[config.mk]
export PLATFORM = asap7
export DESIGN_NAME = load_store_unit
export DESIGN_NICKNAME = d
export VERILOG_FILES = /design/src/rtl/lsu_pkg.sv /design/src/rtl/lsu_align.sv /design/src/rtl/load_store_unit.sv
export SDC_FILE = /design/constraint.sdc
export NUM_CORES = 1
export LEC_CHECK = 0
export BUFFER_PORTS_ARGS = -buffer_cell BUFx2_ASAP7_75t_R
export CAP_MARGIN = 20
export CORE_MARGIN = 2
export CORE_UTILIZATION = 40
export CORNER = TC
export CTS_BUF_LIST = BUFx4_ASAP7_75t_R
export DETAILED_ROUTE_END_ITERATION = 8
export HOLD_SLACK_MARGIN = 10.0
export PLACE_DENSITY_LB_ADDON = 0.05
export SYNTH_ARGS = -nofsm -noshare
export SYNTH_HDL_FRONTEND = slang
export SYNTH_SLANG_ARGS = --single-unit
[constraint.sdc]
# times in ps, capacitances in fF
create_clock -name clk -period 364 [get_ports clk]
set_input_delay 36.4 -clock clk [delete_from_list [all_inputs] [get_ports clk]]
set_output_delay 36.4 -clock clk [all_outputs]
set_load 5 [all_outputs]
[src/rtl/lsu_pkg.sv]
// lsu_pkg: shared funct3 codes, state encoding, strobe constants and legality helpers for the load/store unit
package lsu_pkg;
  localparam logic [2:0] F3_B  = 3'b000;
  localparam logic [2:0] F3_H  = 3'b001;
  localparam logic [2:0] F3_W  = 3'b010;
  localparam logic [2:0] F3_BU = 3'b100;
  localparam logic [2:0] F3_HU = 3'b101;
  localparam logic [3:0] STRB_B = 4'b0001;
  localparam logic [3:0] STRB_H = 4'b0011;
  localparam logic [3:0] STRB_W = 4'b1111;
  typedef enum logic [1:0] {IDLE, REQ, WB, FAULT} state_e;
  function automatic logic f3_legal(input logic st, input logic [2:0] f3);
    return st ? (f3 == F3_B || f3 == F3_H || f3 == F3_W)
              : (f3 == F3_B || f3 == F3_H || f3 == F3_W || f3 == F3_BU || f3 == F3_HU);
  endfunction
  function automatic logic f3_misaligned(input logic [2:0] f3, input logic [1:0] off);
    return (f3[1:0] == 2'b01 && off[0]) || (f3[1:0] == 2'b10 && off != 2'b00);
  endfunction
endpackage

[src/rtl/lsu_align.sv]
// lsu_align: store lane replication/strobe generation and load byte/half extraction with extension
// st_f3_i/st_off_i/st_data_i -> st_wdata_o/st_wstrb_o; ld_f3_i/ld_off_i/ld_rdata_i -> ld_data_o
module lsu_align
  import lsu_pkg::*;
(
  input  logic [2:0]  st_f3_i,
  input  logic [1:0]  st_off_i,
  input  logic [31:0] st_data_i,
  output logic [31:0] st_wdata_o,
  output logic [3:0]  st_wstrb_o,
  input  logic [2:0]  ld_f3_i,
  input  logic [1:0]  ld_off_i,
  input  logic [31:0] ld_rdata_i,
  output logic [31:0] ld_data_o
);
  logic [7:0]  byte_v;
  logic [15:0] half_v;
  always_comb begin
    byte_v = 8'(ld_rdata_i >> {ld_off_i, 3'b000});
    half_v = 16'(ld_rdata_i >> {ld_off_i[1], 4'b0000});
    st_wdata_o = st_f3_i[1:0] == 2'b00 ? {4{st_data_i[7:0]}}
               : st_f3_i[1:0] == 2'b01 ? {2{st_data_i[15:0]}} : st_data_i;
    st_wstrb_o = st_f3_i[1:0] == 2'b00 ? STRB_B << st_off_i
               : st_f3_i[1:0] == 2'b01 ? STRB_H << st_off_i : STRB_W;
    ld_data_o = ld_f3_i == F3_B  ? {{24{byte_v[7]}}, byte_v}
              : ld_f3_i == F3_BU ? {24'd0, byte_v}
              : ld_f3_i == F3_H  ? {{16{half_v[15]}}, half_v}
              : ld_f3_i == F3_HU ? {16'd0, half_v} : ld_rdata_i;
  end
endmodule

[src/rtl/load_store_unit.sv]
// load_store_unit: memory-access stage running one load/store per accept on a valid/ack data bus
// in: clk, reset, start, is_store, funct3, base, imm, store_data, rd_in, mem_ack, mem_rdata
// out: busy, mem_req/we/addr/wdata/wstrb, wb_load/rd/data, store_done, misalign, illegal
module load_store_unit
  import lsu_pkg::*;
#(
  parameter int XLEN     = 32,
  parameter int ADDR_LSB = 2
) (
  input  logic            clk,
  input  logic            reset,
  input  logic            start,
  input  logic            is_store,
  input  logic [2:0]      funct3,
  input  logic [XLEN-1:0] base,
  input  logic [XLEN-1:0] imm,
  input  logic [XLEN-1:0] store_data,
  input  logic [4:0]      rd_in,
  output logic            busy,
  output logic            mem_req,
  output logic            mem_we,
  output logic [XLEN-1:0] mem_addr,
  output logic [XLEN-1:0] mem_wdata,
  output logic [3:0]      mem_wstrb,
  input  logic            mem_ack,
  input  logic [XLEN-1:0] mem_rdata,
  output logic            wb_load,
  output logic [4:0]      wb_rd,
  output logic [XLEN-1:0] wb_data,
  output logic            store_done,
  output logic            misalign,
  output logic            illegal
);
  state_e          state_q, state_d;
  logic [XLEN-1:0] ea, st_wdata, ld_data, addr_q, wdata_q, wb_data_q;
  logic [3:0]      st_wstrb, wstrb_q;
  logic [2:0]      f3_q;
  logic [1:0]      off_q;
  logic [4:0]      rd_q, wb_rd_q;
  logic            we_q, wb_load_q, store_done_q, misalign_q, illegal_q;
  logic            ill, mis, accept, done;
  assign ea     = base + imm;
  assign ill    = !f3_legal(is_store, funct3);
  assign mis    = f3_misaligned(funct3, ea[1:0]);
  assign busy   = state_q == REQ || state_q == FAULT;
  assign accept = start && !busy;
  assign done   = state_q == REQ && mem_ack;
  lsu_align u_align (
    .st_f3_i   (funct3),
    .st_off_i  (ea[1:0]),
    .st_data_i (store_data),
    .st_wdata_o(st_wdata),
    .st_wstrb_o(st_wstrb),
    .ld_f3_i   (f3_q),
    .ld_off_i  (off_q),
    .ld_rdata_i(mem_rdata),
    .ld_data_o (ld_data)
  );
  // WB behaves like IDLE for acceptance so a new op can issue during the writeback pulse.
  always_comb begin
    state_d = state_q == REQ   ? (mem_ack ? (we_q ? IDLE : WB) : REQ)
            : state_q == FAULT ? IDLE
            : accept           ? ((ill || mis) ? FAULT : REQ) : IDLE;
  end
  always_ff @(posedge clk) begin
    if (reset) begin
      state_q      <= IDLE;
      addr_q       <= '0;
      wdata_q      <= '0;
      wstrb_q      <= '0;
      we_q         <= 1'b0;
      f3_q         <= '0;
      off_q        <= '0;
      rd_q         <= '0;
      wb_data_q    <= '0;
      wb_rd_q      <= '0;
      wb_load_q    <= 1'b0;
      store_done_q <= 1'b0;
      misalign_q   <= 1'b0;
      illegal_q    <= 1'b0;
    end else begin
      state_q      <= state_d;
      wb_load_q    <= done && !we_q && rd_q != 5'd0;
      store_done_q <= done && we_q;
      misalign_q   <= accept && !ill && mis;
      illegal_q    <= accept && ill;
      if (done && !we_q) begin
        wb_data_q <= ld_data;
        wb_rd_q   <= rd_q;
      end
      if (accept) begin
        addr_q  <= {ea[XLEN-1:ADDR_LSB], {ADDR_LSB{1'b0}}};
        wdata_q <= st_wdata;
        wstrb_q <= is_store ? st_wstrb : 4'd0;
        we_q    <= is_store;
        f3_q    <= funct3;
        off_q   <= ea[1:0];
        rd_q    <= rd_in;
      end
    end
  end
  assign mem_req    = state_q == REQ;
  assign mem_we     = we_q && mem_req;
  assign mem_addr   = addr_q;
  assign mem_wdata  = wdata_q;
  assign mem_wstrb  = wstrb_q;
  assign wb_load    = wb_load_q;
  assign wb_rd      = wb_rd_q;
  assign wb_data    = wb_data_q;
  assign store_done = store_done_q;
  assign misalign   = misalign_q;
  assign illegal    = illegal_q;
endmodule

* Yosys cells after proc, flatten, opt, wreduce, memory -nomap -nowiden
Index checks and enable logic that the tools add are counted.
** Operators by class
- Add/subtract/negate cells :: 1
- Multipliers :: 0
- Div/mod/pow operators :: 0
- Magnitude comparators :: 0
- Eq/ne operators :: 11
- Shift operators :: 4
- Muxes and demuxes :: 16
- Bitwise gates (word level) :: 0
- Reduce and logical (&&, ||, !) cells :: 26
** Operators with widths (count)
- 32-bit two-way mux :: 6
- 32-bit adder :: 1
- 32-bit by 5-bit >> shifter with 16-bit output :: 1
- 32-bit by 5-bit >> shifter with 8-bit output :: 1
- 3-bit equality test (second input constant) :: 4
- 2-bit two-way mux :: 6
- 4-bit two-way mux :: 3
- 1-bit logical AND :: 11
- 1-bit logical OR :: 7
- 3-bit by 1-bit equality test with 1-bit output (second input constant) :: 2
- 3-bit logical NOT :: 2
- 5-bit nonzero test :: 1
- 2-bit by 1-bit equality test with 1-bit output (second input constant) :: 2
- 2-bit equality test (second input constant) :: 2
- 1-bit by 2-bit << shifter with 4-bit output (first input constant) :: 1
- 2-bit by 2-bit << shifter with 4-bit output (first input constant) :: 1
- 3-bit by 2-bit equality test with 1-bit output (second input constant) :: 1
- 1-bit logical NOT :: 3
- 2-bit logical NOT :: 1
- 2-bit nonzero test :: 1
- 1-bit two-way mux :: 1
** Storage, ports and cells
- Bits in registers :: 120
- Bits in latches :: 0
- RAM bits :: 0
- ROM bits :: 0
- Input bits :: 141
- Output and inout bits :: 112
- Word-level logic and storage cells :: 72
- Memories :: 0

* Depth between registers and ports, before layout
Gate-level depths: netlist (run 1).
- Word-level depth :: 12
- Gate-level depth with buffers :: 10
- Depth with buffers taken out :: 9

* Modules after synthesis
Synthesis (run 1) repeated with hierarchy kept, for this count alone.
** Unflattened totals
- Cells, all modules :: 1053
- Area total of the unflattened synthesis :: 124.717 um^2
** By module, submodules not included
- load_store_unit :: times used 1, cells each 822, area an instance 102.891 um^2, seq. area each 34.992 um^2
- lsu_align :: times used 1, cells each 231, area an instance 21.826 um^2, seq. area each 0.000 um^2

* Least setup slack after synthesis (run 1)
OpenSTA, ideal clock, no wires.
- Kind :: reg-to-reg
- From :: register off_q[1]
- To :: register wb_data_q[21], in the netlist wb_data[21]
- Library setup time :: 20.2 ps
- Arrival time :: 291.3 ps
- Data required time :: 343.8 ps
- Setup slack :: 52.4 ps
- Stages on the path, launching flop included :: 10
- Path buffers :: 2
- Clock period less this slack :: 311.6 ps
- Path through :: DFFHQNx1 > INVx2 > OA211x2 > OR4x1 > AO21x1 > AND2x2 > BUFx6f > BUFx12f > OAI21x1 > OA211x2
** On the way
- Cells in the longest elaborated chain, start to end :: 4
- Elaborated cells on any way between the ends :: 5
- Those cells by class :: shift (2); mux (3)
** Ends and longest elaborated chain
- start: declaration :: line load_store_unit.sv:38 : logic [1:0] off_q;
- start signal: assignment :: line load_store_unit.sv:97 : off_q <= ea[1:0];
- 32-bit by 5-bit >> shifter with 16-bit output :: line lsu_align.sv:20 : half_v = 16'(ld_rdata_i >> {ld_off_i[1], 4'b0000});
- 32-bit two-way mux :: line lsu_align.sv:27 : : ld_f3_i == F3_H ? {{16{half_v[15]}}, half_v}
- 32-bit two-way mux :: line lsu_align.sv:26 : : ld_f3_i == F3_BU ? {24'd0, byte_v}
- 32-bit two-way mux * :: line lsu_align.sv:25 : ld_data_o = ld_f3_i == F3_B ? {{24{byte_v[7]}}, byte_v}
- end signal: assignment :: line load_store_unit.sv:88 : wb_data_q <= ld_data;
- end: declaration :: line load_store_unit.sv:35 : logic [XLEN-1:0] ea, st_wdata, ld_data, addr_q, wdata_q, wb_data_q;
Every way passes the cells marked *; elsewhere a longest branch is shown, timed or not.
A chain may end at the register's enable or synchronous reset.

* Final worst setup path (run 1)
- From :: register off_q[1]
- To :: register wb_data_q[28], in the netlist wb_data[28]
Same word-level chain as after synthesis.

==> impl_metrics.py, run 1 <==
metrics = {
    "status": {
        "status": "finished clean",
    },
    "grt": {
        "grt_util_all_layers": 0.08671,
        "overflow": 0,
        "grt_start_max_net_pins": 51,
        "grt_pass1_wl_mm": 5.061,
        "grt_pass1_vias": 9172,
    },
    "clocking": {
        "clock-sinks": 120,
        "clk_pin_slew_ps": 24,
        "cts.repair.resized": 0,
        "cts_tree": "done",
        "cts.hold.buffers_added": 42,
        "cts_root_buf": "BUFx4",
        "cts_setup_buffers": 0,
        "cts_buffers": 17,
        "htree_num_levels": 4,
        "clock_path_buffers": 2,
        "insertion_delay_ps": 75,
    },
    "cells_and_area": {
        "antenna_cells": 0,
        "mostFrequentLayoutCells": "BUFx2, INVx1, DFFHQNx1",
        "syn2layout_area_growth_pct": 20.75,
        "mostFrequentLayoutCell": "BUFx2",
        "drive_above_1_share": 0.5227,
        "fin_nets": 1430,
        "fill_cells": 1754,
    },
    "floorplan": {
        "initial_core_util": 0.4075,
        "design.core.area_um2": 301.4,
        "die_x_um": 21.52,
        "dieArea_um2": 463.2,
        "rows": 64,
        "io_pins": 253,
        "dieHeight_um": 21.52,
    },
    "timing": {
        "period_share": 0.8679,
        "slew_headroom": 0.4676,
        "finalSetupViolations": 0,
        "tightestPinTransition_ps": 170.4,
        "skew_ps": 4.537,
        "drv_slew": 0,
        "layout_min_cycle_time_ps": 315.9,
        "hold_viol_final": 0,
        "tns_ps": 0,
        "fmax_mhz": 3165,
        "rsz0062_at_grt": "false",
    },
    "placement": {
        "hpwlAfterDp_mm": 2.741,
        "place_congestion": 0.5541,
        "io_buffers": 250,
    },
    "hold_path": {
        "hold_class": "in2reg",
        "hold_start": "imm[31]",
        "min_to": "mem_addr[31]",
        "holdPathStages": 4,
    },
    "synthesis": {
        "synth_seq_cells": 120,
        "postSynthCellCount": 1015,
        "synthDistinctLibCells": 45,
        "synth_area_um2": 122.8,
        "seq_area_frac_synth": 0.2849,
        "ys_warn_count": 1,
        "synth_area_per_cell_um2": 0.1210,
    },
    "routing": {
        "via_per_inst": 6.952,
        "drc": 0,
        "first_pass_iters": 4,
        "routed_wl_mm": 3.403,
        "drt-initial-drc-count": 199,
        "vias": 9934,
        "wire_per_inst_um": 2.381,
        "antenna_left": 0,
    },
    "worst_setup_path": {
        "reg2reg_depth": 7,
        "worstSetupPathType": "reg2reg",
        "startpoint_type": "flop",
        "cp-startpoint": "off_q[1]",
        "required_ps": 427,
        "crit_arrival_ps": 378,
        "r2r_start": "off_q[1]",
        "crit_path_end_kind": "flop",
        "reg2reg_slack_ps": 48,
        "rr_endpoint": "wb_data[28]",
        "cp_max_fo": 16,
    },
    "power": {
        "peakVddDrop_mv": 2.496,
        "p_leak_nw": 122.4,
        "power_w": 0.001146,
        "p_per_area_mw_per_mm2": 7727,
    },
    "run": {
        "cap_violations": 0,
    },
}
==> Yosys cell counts, drive strengths merged <==
cell | n | share of area
XNOR2 | 16 | 0.021
INV | 167 | 0.060
NAND3 | 3 | 0.0039
AND4 | 16 | 0.013
FA | 1 | 0.0017
OR4 | 4 | 0.0033
OA221 | 1 | 0.0019
TIELO | 1 | 0.00036
AO22 | 1 | 0.0011
AND2 | 72 | 0.051
AOI21 | 16 | 0.015
AO221 | 27 | 0.032
MAJ | 25 | 0.027
OAI22 | 1 | 0.0012
XOR2 | 37 | 0.048
NAND2 | 104 | 0.074
AOI211 | 30 | 0.043
AO32 | 4 | 0.0038
AO211 | 2 | 0.0038
OA211 | 109 | 0.10
OR3 | 4 | 0.0028
OA21 | 49 | 0.041
OA31 | 4 | 0.0071
NOR3 | 6 | 0.0078
DFFHQN | 120 | 0.28
OA22 | 1 | 0.0012
AO31 | 2 | 0.0038
AND3 | 23 | 0.016
AOI22 | 2 | 0.0024
AND5 | 4 | 0.0038
NOR2 | 6 | 0.0043
OR2 | 13 | 0.0093
BUF | 59 | 0.038
AOI221 | 1 | 0.0017
OAI21 | 26 | 0.025
AO21 | 58 | 0.041
==> power breakdown <==
group | switching (W) | internal (W)
registers | 0.0000165 | 0.000430
clock network | 0.000168 | 0.000102
logic | 0.000232 | 0.000198
total | 0.000416 | 0.000730
==> worst max-delay path, cell delays in order, from the launching register on <==
cell      delay [ps]
DFFHQNx1          72
INVx2             13
OA211x2           38
OR4x1             46
AO21x1            26
AND2x2            55
OAI21x1           18
OA211x2           30
==> layout make-up <==
class                           count  area (um^2)  share of cell area
Inverter                          167        7.363             0.04965
Clock buffer                       17        1.735             0.01170
Timing Repair Buffer              312        23.20              0.1564
Tap cell                          128        3.732             0.02517
Sequential cell                   120        34.99              0.2360
Multi-Input combinational cell    668        75.73              0.5107
Clock inverter                     15        1.458            0.009832
Tie cell                            2      0.08748           0.0005899
==> sequential cells by signal (all words and copies together), names as in the netlist <==
| signal | flops |
|---|---|
| wb_rd | 5 |
| state_q | 2 |
| wb_load | 1 |
| rd_q | 5 |
| store_done | 1 |
| wb_data | 32 |
| misalign | 1 |
| we_q | 1 |
| mem_wstrb | 4 |
| mem_addr | 30 |
| off_q | 2 |
| mem_wdata | 32 |
| f3_q | 3 |
| illegal | 1 |
==> layer usage <==
layer,share of wire,track usage,wire (um),vias up
M3,0.47,0.1759,1615,467
M1,-,-,-,4035
M4,0.083,0.03265,283,146
M6,0,0,0,0
M5,0.051,0.02914,175,0
M7,0,0,0,-
M2,0.39,0.1836,1328,5286
==> per-stage QoR <==
step	hold slack [ps]	worst slack, ps	utilization	area (um^2)	instances
global route	10.01	38.83	0.4920	148.3	1429
detailed placement	57.85	31.94	0.4710	142.0	1354
floorplan	38.25	52.43	-	122.9	1016
finish	14.22	48.09	0.4920	148.3	1429
global placement	58.16	31.87	0.4710	142.0	1354
CTS	10.25	50.32	0.4918	148.2	1428
==> cell families after synthesis <==
group / after synthesis / synth area share
xor+xnor: 53 / 0.06945
fa+ha+maj: 26 / 0.02837
other cells: 1 / 0.0003562
buf+inv: 226 / 0.09806
simple gates: 255 / 0.1904
compound gates: 334 / 0.3284
flops: 120 / 0.2849
==> worst max path at each step <==
stage,endpoint,slack (ps),cells past startpoint
floorplan,wb_data[21],52,9
global placement,mem_addr[28],32,10
detailed placement,mem_addr[28],32,10
CTS,wb_data[28],50,7
global route,wb_data[31],39,7
finish,wb_data[28],48,7
(Power assumes the default switching activity.)
==> inputs of run 2 (changes only) <==
--- a/config.mk
+++ b/config.mk
@@ -16,4 +16,6 @@
 export PLACE_DENSITY_LB_ADDON = 0.05
 export SYNTH_ARGS = -nofsm -noshare
 export SYNTH_HDL_FRONTEND = slang
+export SYNTH_HIERARCHICAL = 1
+export SYNTH_MINIMUM_KEEP_SIZE = 0
 export SYNTH_SLANG_ARGS = --single-unit
==> run 2 against run 1 <==
Non-clock buffer count shrank 26. Largest cell class unchanged. Combinational power rose by 4%. Count of clock-buffer cells in the layout unchanged. Clock skew down 0.35 ps. Final cell count about the same. Worst hold slack gained 1.2 ps. Total power rose by 0.40%. Die area increased by 1.3%. Critical path depth stayed put. Global-route usage up 0.24 points.
==> impl_metrics.py, run 2 <==
metrics = {
    "timing": {
        "tightestPinTransition_ps": 121.8,
        "rsz0062_at_grt": "false",
        "hold_slack_ps": 15.41,
        "layout_min_cycle_time_ps": 329.6,
        "finalSetupViolations": 0,
        "period_share": 0.9055,
        "drv_slew": 0,
        "hold_viol_final": 0,
        "tns_ps": 0,
        "slew_headroom": 0.6192,
        "fmax_mhz": 3034,
        "skew_ps": 4.183,
    },
    "clocking": {
        "cts_buffers": 17,
        "cts_tree": "done",
        "clock-sinks": 120,
        "htree_num_levels": 4,
        "clk_pin_slew_ps": 22,
        "clock_path_buffers": 2,
        "insertion_delay_ps": 74,
        "cts_root_buf": "BUFx4",
    },
    "synthesis": {
        "seq_area_frac_synth": 0.2806,
        "synth_top_area_cell": "DFFHQNx1",
        "ys_warn_count": 33,
        "async_flop_share": 0,
        "synth_seq_cells": 120,
        "synth_area_um2": 124.7,
        "postSynthCellCount": 1053,
        "synthDistinctLibCells": 43,
        "synth.most_common_cell": "INVx1",
        "synth_area_per_cell_um2": 0.1184,
        "synth_top_area_frac": 0.2806,
        "synth_area_leaders": "DFFHQNx1, OA211x2, AND2x2, AO21x1, OR2x2",
        "synth-main-ff-cell": "DFFHQNx1",
        "synth_common_cells": "INVx1, DFFHQNx1, OA211x2, AND2x2, AO21x1",
    },
    "status": {
        "status": "finished clean",
    },
    "worst_setup_path": {
        "crit_path_end_kind": "flop",
        "cp-startpoint": "off_q[1]",
        "startpoint_type": "flop",
        "required_ps": 425,
        "cpPeakStageDelay_ps": 69,
        "worstSetupPathType": "reg2reg",
        "crit_arrival_ps": 391,
        "crit_slowest_cell": "AND3x1",
        "r2r_start": "off_q[1]",
        "cp_max_fo": 21,
        "crit_chain": "INVx1, BUFx3, OAI21x1, AND3x1, AO221x2, OR2x2, OA211x2",
    },
    "routing": {
        "via_per_inst": 6.987,
        "wire_per_inst_um": 2.473,
        "antenna_left": 0,
        "vias": 9991,
        "routed_wl_mm": 3.536,
        "first_pass_iters": 4,
        "drt-initial-drc-count": 186,
        "drc": 0,
    },
    "floorplan": {
        "die_x_um": 21.66,
        "rows": 64,
        "initial_core_util": 0.4100,
        "design.core.area_um2": 304.2,
        "io_pins": 253,
        "dieArea_um2": 469.0,
        "dieHeight_um": 21.66,
    },
    "placement": {
        "placedCellCount": 1381,
        "postPlaceCellArea_um2": 143.2,
        "hpwlAfterDp_mm": 2.855,
        "io_buffers": 250,
        "place_congestion": 0.5529,
    },
    "cells_and_area": {
        "drive_above_1_share": 0.5722,
        "stdcell_area_um2": 147.3,
        "final_cells": 1430,
        "mostFrequentLayoutCells": "BUFx2, INVx1, DFFHQNx1",
        "fin_nets": 1432,
        "antenna_cells": 0,
        "syn2layout_area_growth_pct": 18.10,
        "mostFrequentLayoutCell": "BUFx2",
        "finish.utilization": 0.4842,
        "fill_cells": 1782,
    },
    "grt": {
        "grt_pass1_wl_mm": 5.202,
        "grt_pass1_vias": 9229,
        "grt_util_all_layers": 0.08907,
        "grt_start_max_net_pins": 84,
        "overflow": 0,
    },
    "run": {
        "cap_violations": 0,
    },
    "hold_path": {
        "hold_start": "funct3[2]",
        "hold_class": "in2reg",
    },
    "power": {
        "peakVddDrop_mv": 2.150,
        "p_per_area_mw_per_mm2": 7811,
        "p_leak_nw": 127.8,
    },
}
-- run 2: cell count changes after synthesis, moves of 10 or more --
cell / before / now
AO21x1: 57 / 98
INVx1: 164 / 149
OAI21x1: 26 / 10
AOI211x1: 30 / 12
AOI21x1: 16 / 6
AND4x1: 15 / 25
NAND2x1: 104 / 40
OR2x2: 13 / 76
AND2x2: 72 / 105
OA21x2: 49 / 37
BUFx2: 54 / 64
-- run 2: metrics by stage --
stage	power (W)	worst slack [ps]
2_1_floorplan	0.0008079	53.93
3_3_place_gp	0.0009088	26.16
3_5_place_dp	0.0009089	25.21
4_1_cts	0.001159	36.15
5_1_grt	0.001192	24.66
6_report	0.001150	34.39
-- run 2: path summary, 6_finish.rpt --
check	cells after the start	end	slack, ps
max	7	wb_data[23]	34
min	4	illegal	15
max reg2reg	7	wb_data[23]	34
min reg2reg	1	mem_addr[5]	52
-- run 2: worst max-delay path: cells and delay by family, from the launching register on --
| family | cells | cell delay (ps) |
|---|---|---|
| buffers and inverters | 2 | 72 |
| and+or+nand+nor | 2 | 88 |
| AOI/OAI and AO/OA | 3 | 94 |
| DFF | 1 | 59 |
-- run 2: cell type report --
type	count	area (um^2)	area share
multi-input combinational	714	77.89	0.5288
sequential	120	34.99	0.2376
timing repair buffer	286	21.29	0.1445
inverter	149	6.532	0.04435
tap	128	3.732	0.02534
clock buffer	17	1.735	0.01178
clock inverter	14	1.035	0.007028
tie	2	0.08748	0.0005939
-- run 2: cell families after synthesis --
kind of cell | share of synthesized area
compound gates | 0.3124
simple gates | 0.2187
buf+inv | 0.09458
flops | 0.2806
xor+xnor | 0.06441
fa+ha+maj | 0.02899
other cells | 0.0003507
-- run 2: power breakdown --
group	switching, W	internal (W)	total [W]
logic	0.000234	0.000216	0.000449
clock network	0.000160	0.0000976	0.000257
registers	0.0000131	0.000430	0.000444
total	0.000407	0.000744	0.00115
-- run 2: per-layer routing --
metal	track usage	wire [um]	up-vias
M1	-	-	4110
M2	0.1788	1328	5283
M3	0.1838	1697	439
M4	0.03413	287	159
M5	0.03596	223	0
M6	0	0	0
M7	0	0	-
-- run 2: what timing repair did --
item,in CTS,in global routing
resized for setup,0,0
setup buffers,0,0
hold endpoints to repair,16,1
hold buffers,17,1
==> inputs of run 3 (changes only) <==
--- a/config.mk
+++ b/config.mk
@@ -5,6 +5,7 @@
 export SDC_FILE = /design/constraint.sdc
 export NUM_CORES = 1
 export LEC_CHECK = 0
+export ABC_AREA = 1
 export BUFFER_PORTS_ARGS = -buffer_cell BUFx2_ASAP7_75t_R
 export CAP_MARGIN = 20
 export CORE_MARGIN = 2
@@ -14,6 +15,7 @@
 export DETAILED_ROUTE_END_ITERATION = 8
 export HOLD_SLACK_MARGIN = 10.0
 export PLACE_DENSITY_LB_ADDON = 0.05
+export SKIP_LAST_GASP = 1
 export SYNTH_ARGS = -nofsm -noshare
 export SYNTH_HDL_FRONTEND = slang
 export SYNTH_HIERARCHICAL = 1
==> run 3 against run 2 <==
Largest cell class unchanged. Count of clock-buffer cells in the layout increased by 1. Sequential power hardly changed. Die area up 8.4%. Synthesized cell count grew 16%. Sequential share of layout area shrank 2.7 points.
==> impl_metrics.py, run 3 <==
metrics = {
    "floorplan": {
        "dieHeight_um": 22.55,
        "design.core.area_um2": 339.1,
        "initial_core_util": 0.4060,
        "rows": 68,
        "die_x_um": 22.55,
        "dieArea_um2": 508.5,
        "io_pins": 253,
    },
    "worst_setup_path": {
        "rr_endpoint": "wb_data[1]",
        "r2r_start": "state_q[0]",
        "crit_slowest_cell": "DFFHQNx1",
        "reg2reg_slack_ps": 81,
        "worstSetupPathType": "reg2reg",
        "crit_path_end_kind": "flop",
        "required_ps": 435,
        "cpPeakStageDelay_ps": 66,
        "cp_max_fo": 37,
        "critPathBufInv": 3,
        "crit_chain": "INVx2, AND3x1, AND2x2, INVx1, BUFx3, OA21x2",
        "startpoint_type": "flop",
        "reg2reg_depth": 6,
        "crit_arrival_ps": 353,
        "path_delay_family": "buffers and inverters",
    },
    "placement": {
        "placedCellCount": 1569,
        "dp_slack_ps": 60.45,
        "hpwlAfterDp_mm": 3.159,
        "place_congestion": 0.5549,
        "io_buffers": 250,
    },
    "cells_and_area": {
        "syn2layout_area_growth_pct": 20.86,
        "antenna_cells": 0,
        "mostFrequentLayoutCells": "BUFx2, INVx1, NAND2x1",
        "fill_cells": 2048,
        "drive_above_1_share": 0.3973,
        "fin_nets": 1667,
        "mostFrequentLayoutCell": "BUFx2",
        "final_cells": 1674,
    },
    "timing": {
        "rsz0062_at_grt": "false",
        "slew_headroom": 0.4495,
        "drv_slew": 0,
        "hold_slack_ps": 13.98,
        "tns_ps": 0,
        "fmax_mhz": 3539,
        "tightestPinTransition_ps": 176.2,
        "hold_viol_final": 0,
        "finalSetupViolations": 0,
        "layout_min_cycle_time_ps": 282.6,
        "skew_ps": 4.863,
        "period_share": 0.7762,
        "layout_setup_ws_ps": 81.45,
    },
    "synthesis": {
        "ys_warn_count": 33,
        "postSynthCellCount": 1224,
        "synth_top_area_frac": 0.2542,
        "async_flop_share": 0,
        "synth_area_leaders": "DFFHQNx1, AOI21x1, NAND2x1, INVx1, OAI21x1",
        "synth-main-ff-cell": "DFFHQNx1",
        "synth_seq_cells": 120,
        "synth_top_area_cell": "DFFHQNx1",
        "synth_common_cells": "INVx1, NAND2x1, AOI21x1, DFFHQNx1",
        "synth_area_um2": 137.7,
        "synth.most_common_cell": "INVx1",
        "seq_area_frac_synth": 0.2542,
        "synth_area_per_cell_um2": 0.1125,
        "synthDistinctLibCells": 31,
    },
    "clocking": {
        "insertion_delay_ps": 75,
        "cts_buffers": 17,
        "cts.hold.buffers_added": 68,
        "cts_setup_buffers": 0,
        "clk_pin_slew_ps": 26,
        "htree_num_levels": 4,
        "cts.repair.resized": 0,
        "cts_tree": "done",
        "clock-sinks": 120,
        "cts_root_buf": "BUFx4",
        "clock_path_buffers": 2,
    },
    "routing": {
        "drt-initial-drc-count": 159,
        "vias": 10844,
        "via_per_inst": 6.478,
        "routed_wl_mm": 3.823,
        "drc": 0,
        "antenna_left": 0,
        "first_pass_iters": 4,
        "wire_per_inst_um": 2.284,
    },
    "run": {
        "cap_violations": 0,
    },
    "power": {
        "power_w": 0.001235,
        "peakVddDrop_mv": 2.814,
        "p_per_area_mw_per_mm2": 7426,
        "p_leak_nw": 138.3,
    },
    "grt": {
        "busiest_layer": "M3",
        "grt_start_max_net_pins": 54,
        "grt_pass1_wl_mm": 5.747,
        "grtUsagem3": 0.1911,
        "grt_util_all_layers": 0.08990,
        "m4_usage": 0.02738,
        "overflow": 0,
        "m2_usage": 0.1833,
        "grt_pass1_vias": 10438,
    },
    "hold_path": {
        "hold_class": "in2reg",
        "min_to": "mem_wdata[10]",
        "holdPathStages": 4,
        "hold_start": "store_data[10]",
    },
    "status": {
        "status": "finished clean",
    },
}
[run 3: changes by cell type in the layout (fill, tap and decap cells not counted), sizes merged, moves of 40 or more]
cell	delta
BUF	+56
AOI21	+125
AO21	-43
OR2	-72
OA211	-107
NAND2	+113
AO22	+40
OAI21	+67
OA21	+46
INV	+68
NOR2	+82
[run 3: metal layers]
| layer | part of all wire | routed length [um] |
|---|---|---|
| M2 | 0.37 | 1429 |
| M3 | 0.50 | 1911 |
| M4 | 0.067 | 257 |
| M5 | 0.059 | 224 |
| M6 | 0.00026 | 1 |
| M7 | 0 | 0 |
[run 3: worst max-delay path by stage]
stage,startpoint,cells past startpoint,end
after floorplan,state_q[0],7,wb_data[10]
after global placement,base[0],11,mem_addr[12]
after detailed placement,base[0],11,mem_addr[12]
after CTS,state_q[0],6,wb_data[1]
after global routing,state_q[0],6,wb_data[2]
final,state_q[0],6,wb_data[1]
[run 3: power by group]
group          internal [W]  switching [W]
sequential         0.000431      0.0000102
clock              0.000111       0.000186
combinational      0.000199       0.000297
[run 3: kinds of logic after synthesis]
logic type | synth area share
adders and majority gates | 0.001483
AOI/OAI and AO/OA | 0.3262
other | 0.0003178
and+or+nand+nor | 0.2367
buffers and inverters | 0.1072
xor gates and xnor gates | 0.07383
DFF | 0.2542
[run 3: cell type report]
cell class,count,area [um^2],share of cell area
Tie cell,2,0.08748,0.0005259
Inverter,222,9.812,0.05898
Multi-Input combinational cell,821,87.86,0.5281
Clock inverter,14,2.449,0.01472
Timing Repair Buffer,341,25.35,0.1524
Clock buffer,18,1.837,0.01104
Tap cell,136,3.966,0.02384
Sequential cell,120,34.99,0.2103
[run 3: worst register-to-register path, delay by kind of cell, from the launching register on]
kind / cells / stage delay [ps]
compound gates: 1 / 50
buf+inv: 3 / 83
flops: 1 / 66
simple gates: 2 / 79
[run 3: stage by stage]
stage | area, um^2 | utilization
3_5_place_dp | 156.8 | 0.4623
3_3_place_gp | 156.8 | 0.4623
6_report | 166.4 | 0.4906
5_1_grt | 166.4 | 0.4906
4_1_cts | 166.0 | 0.4896
2_1_floorplan | 137.7 | -
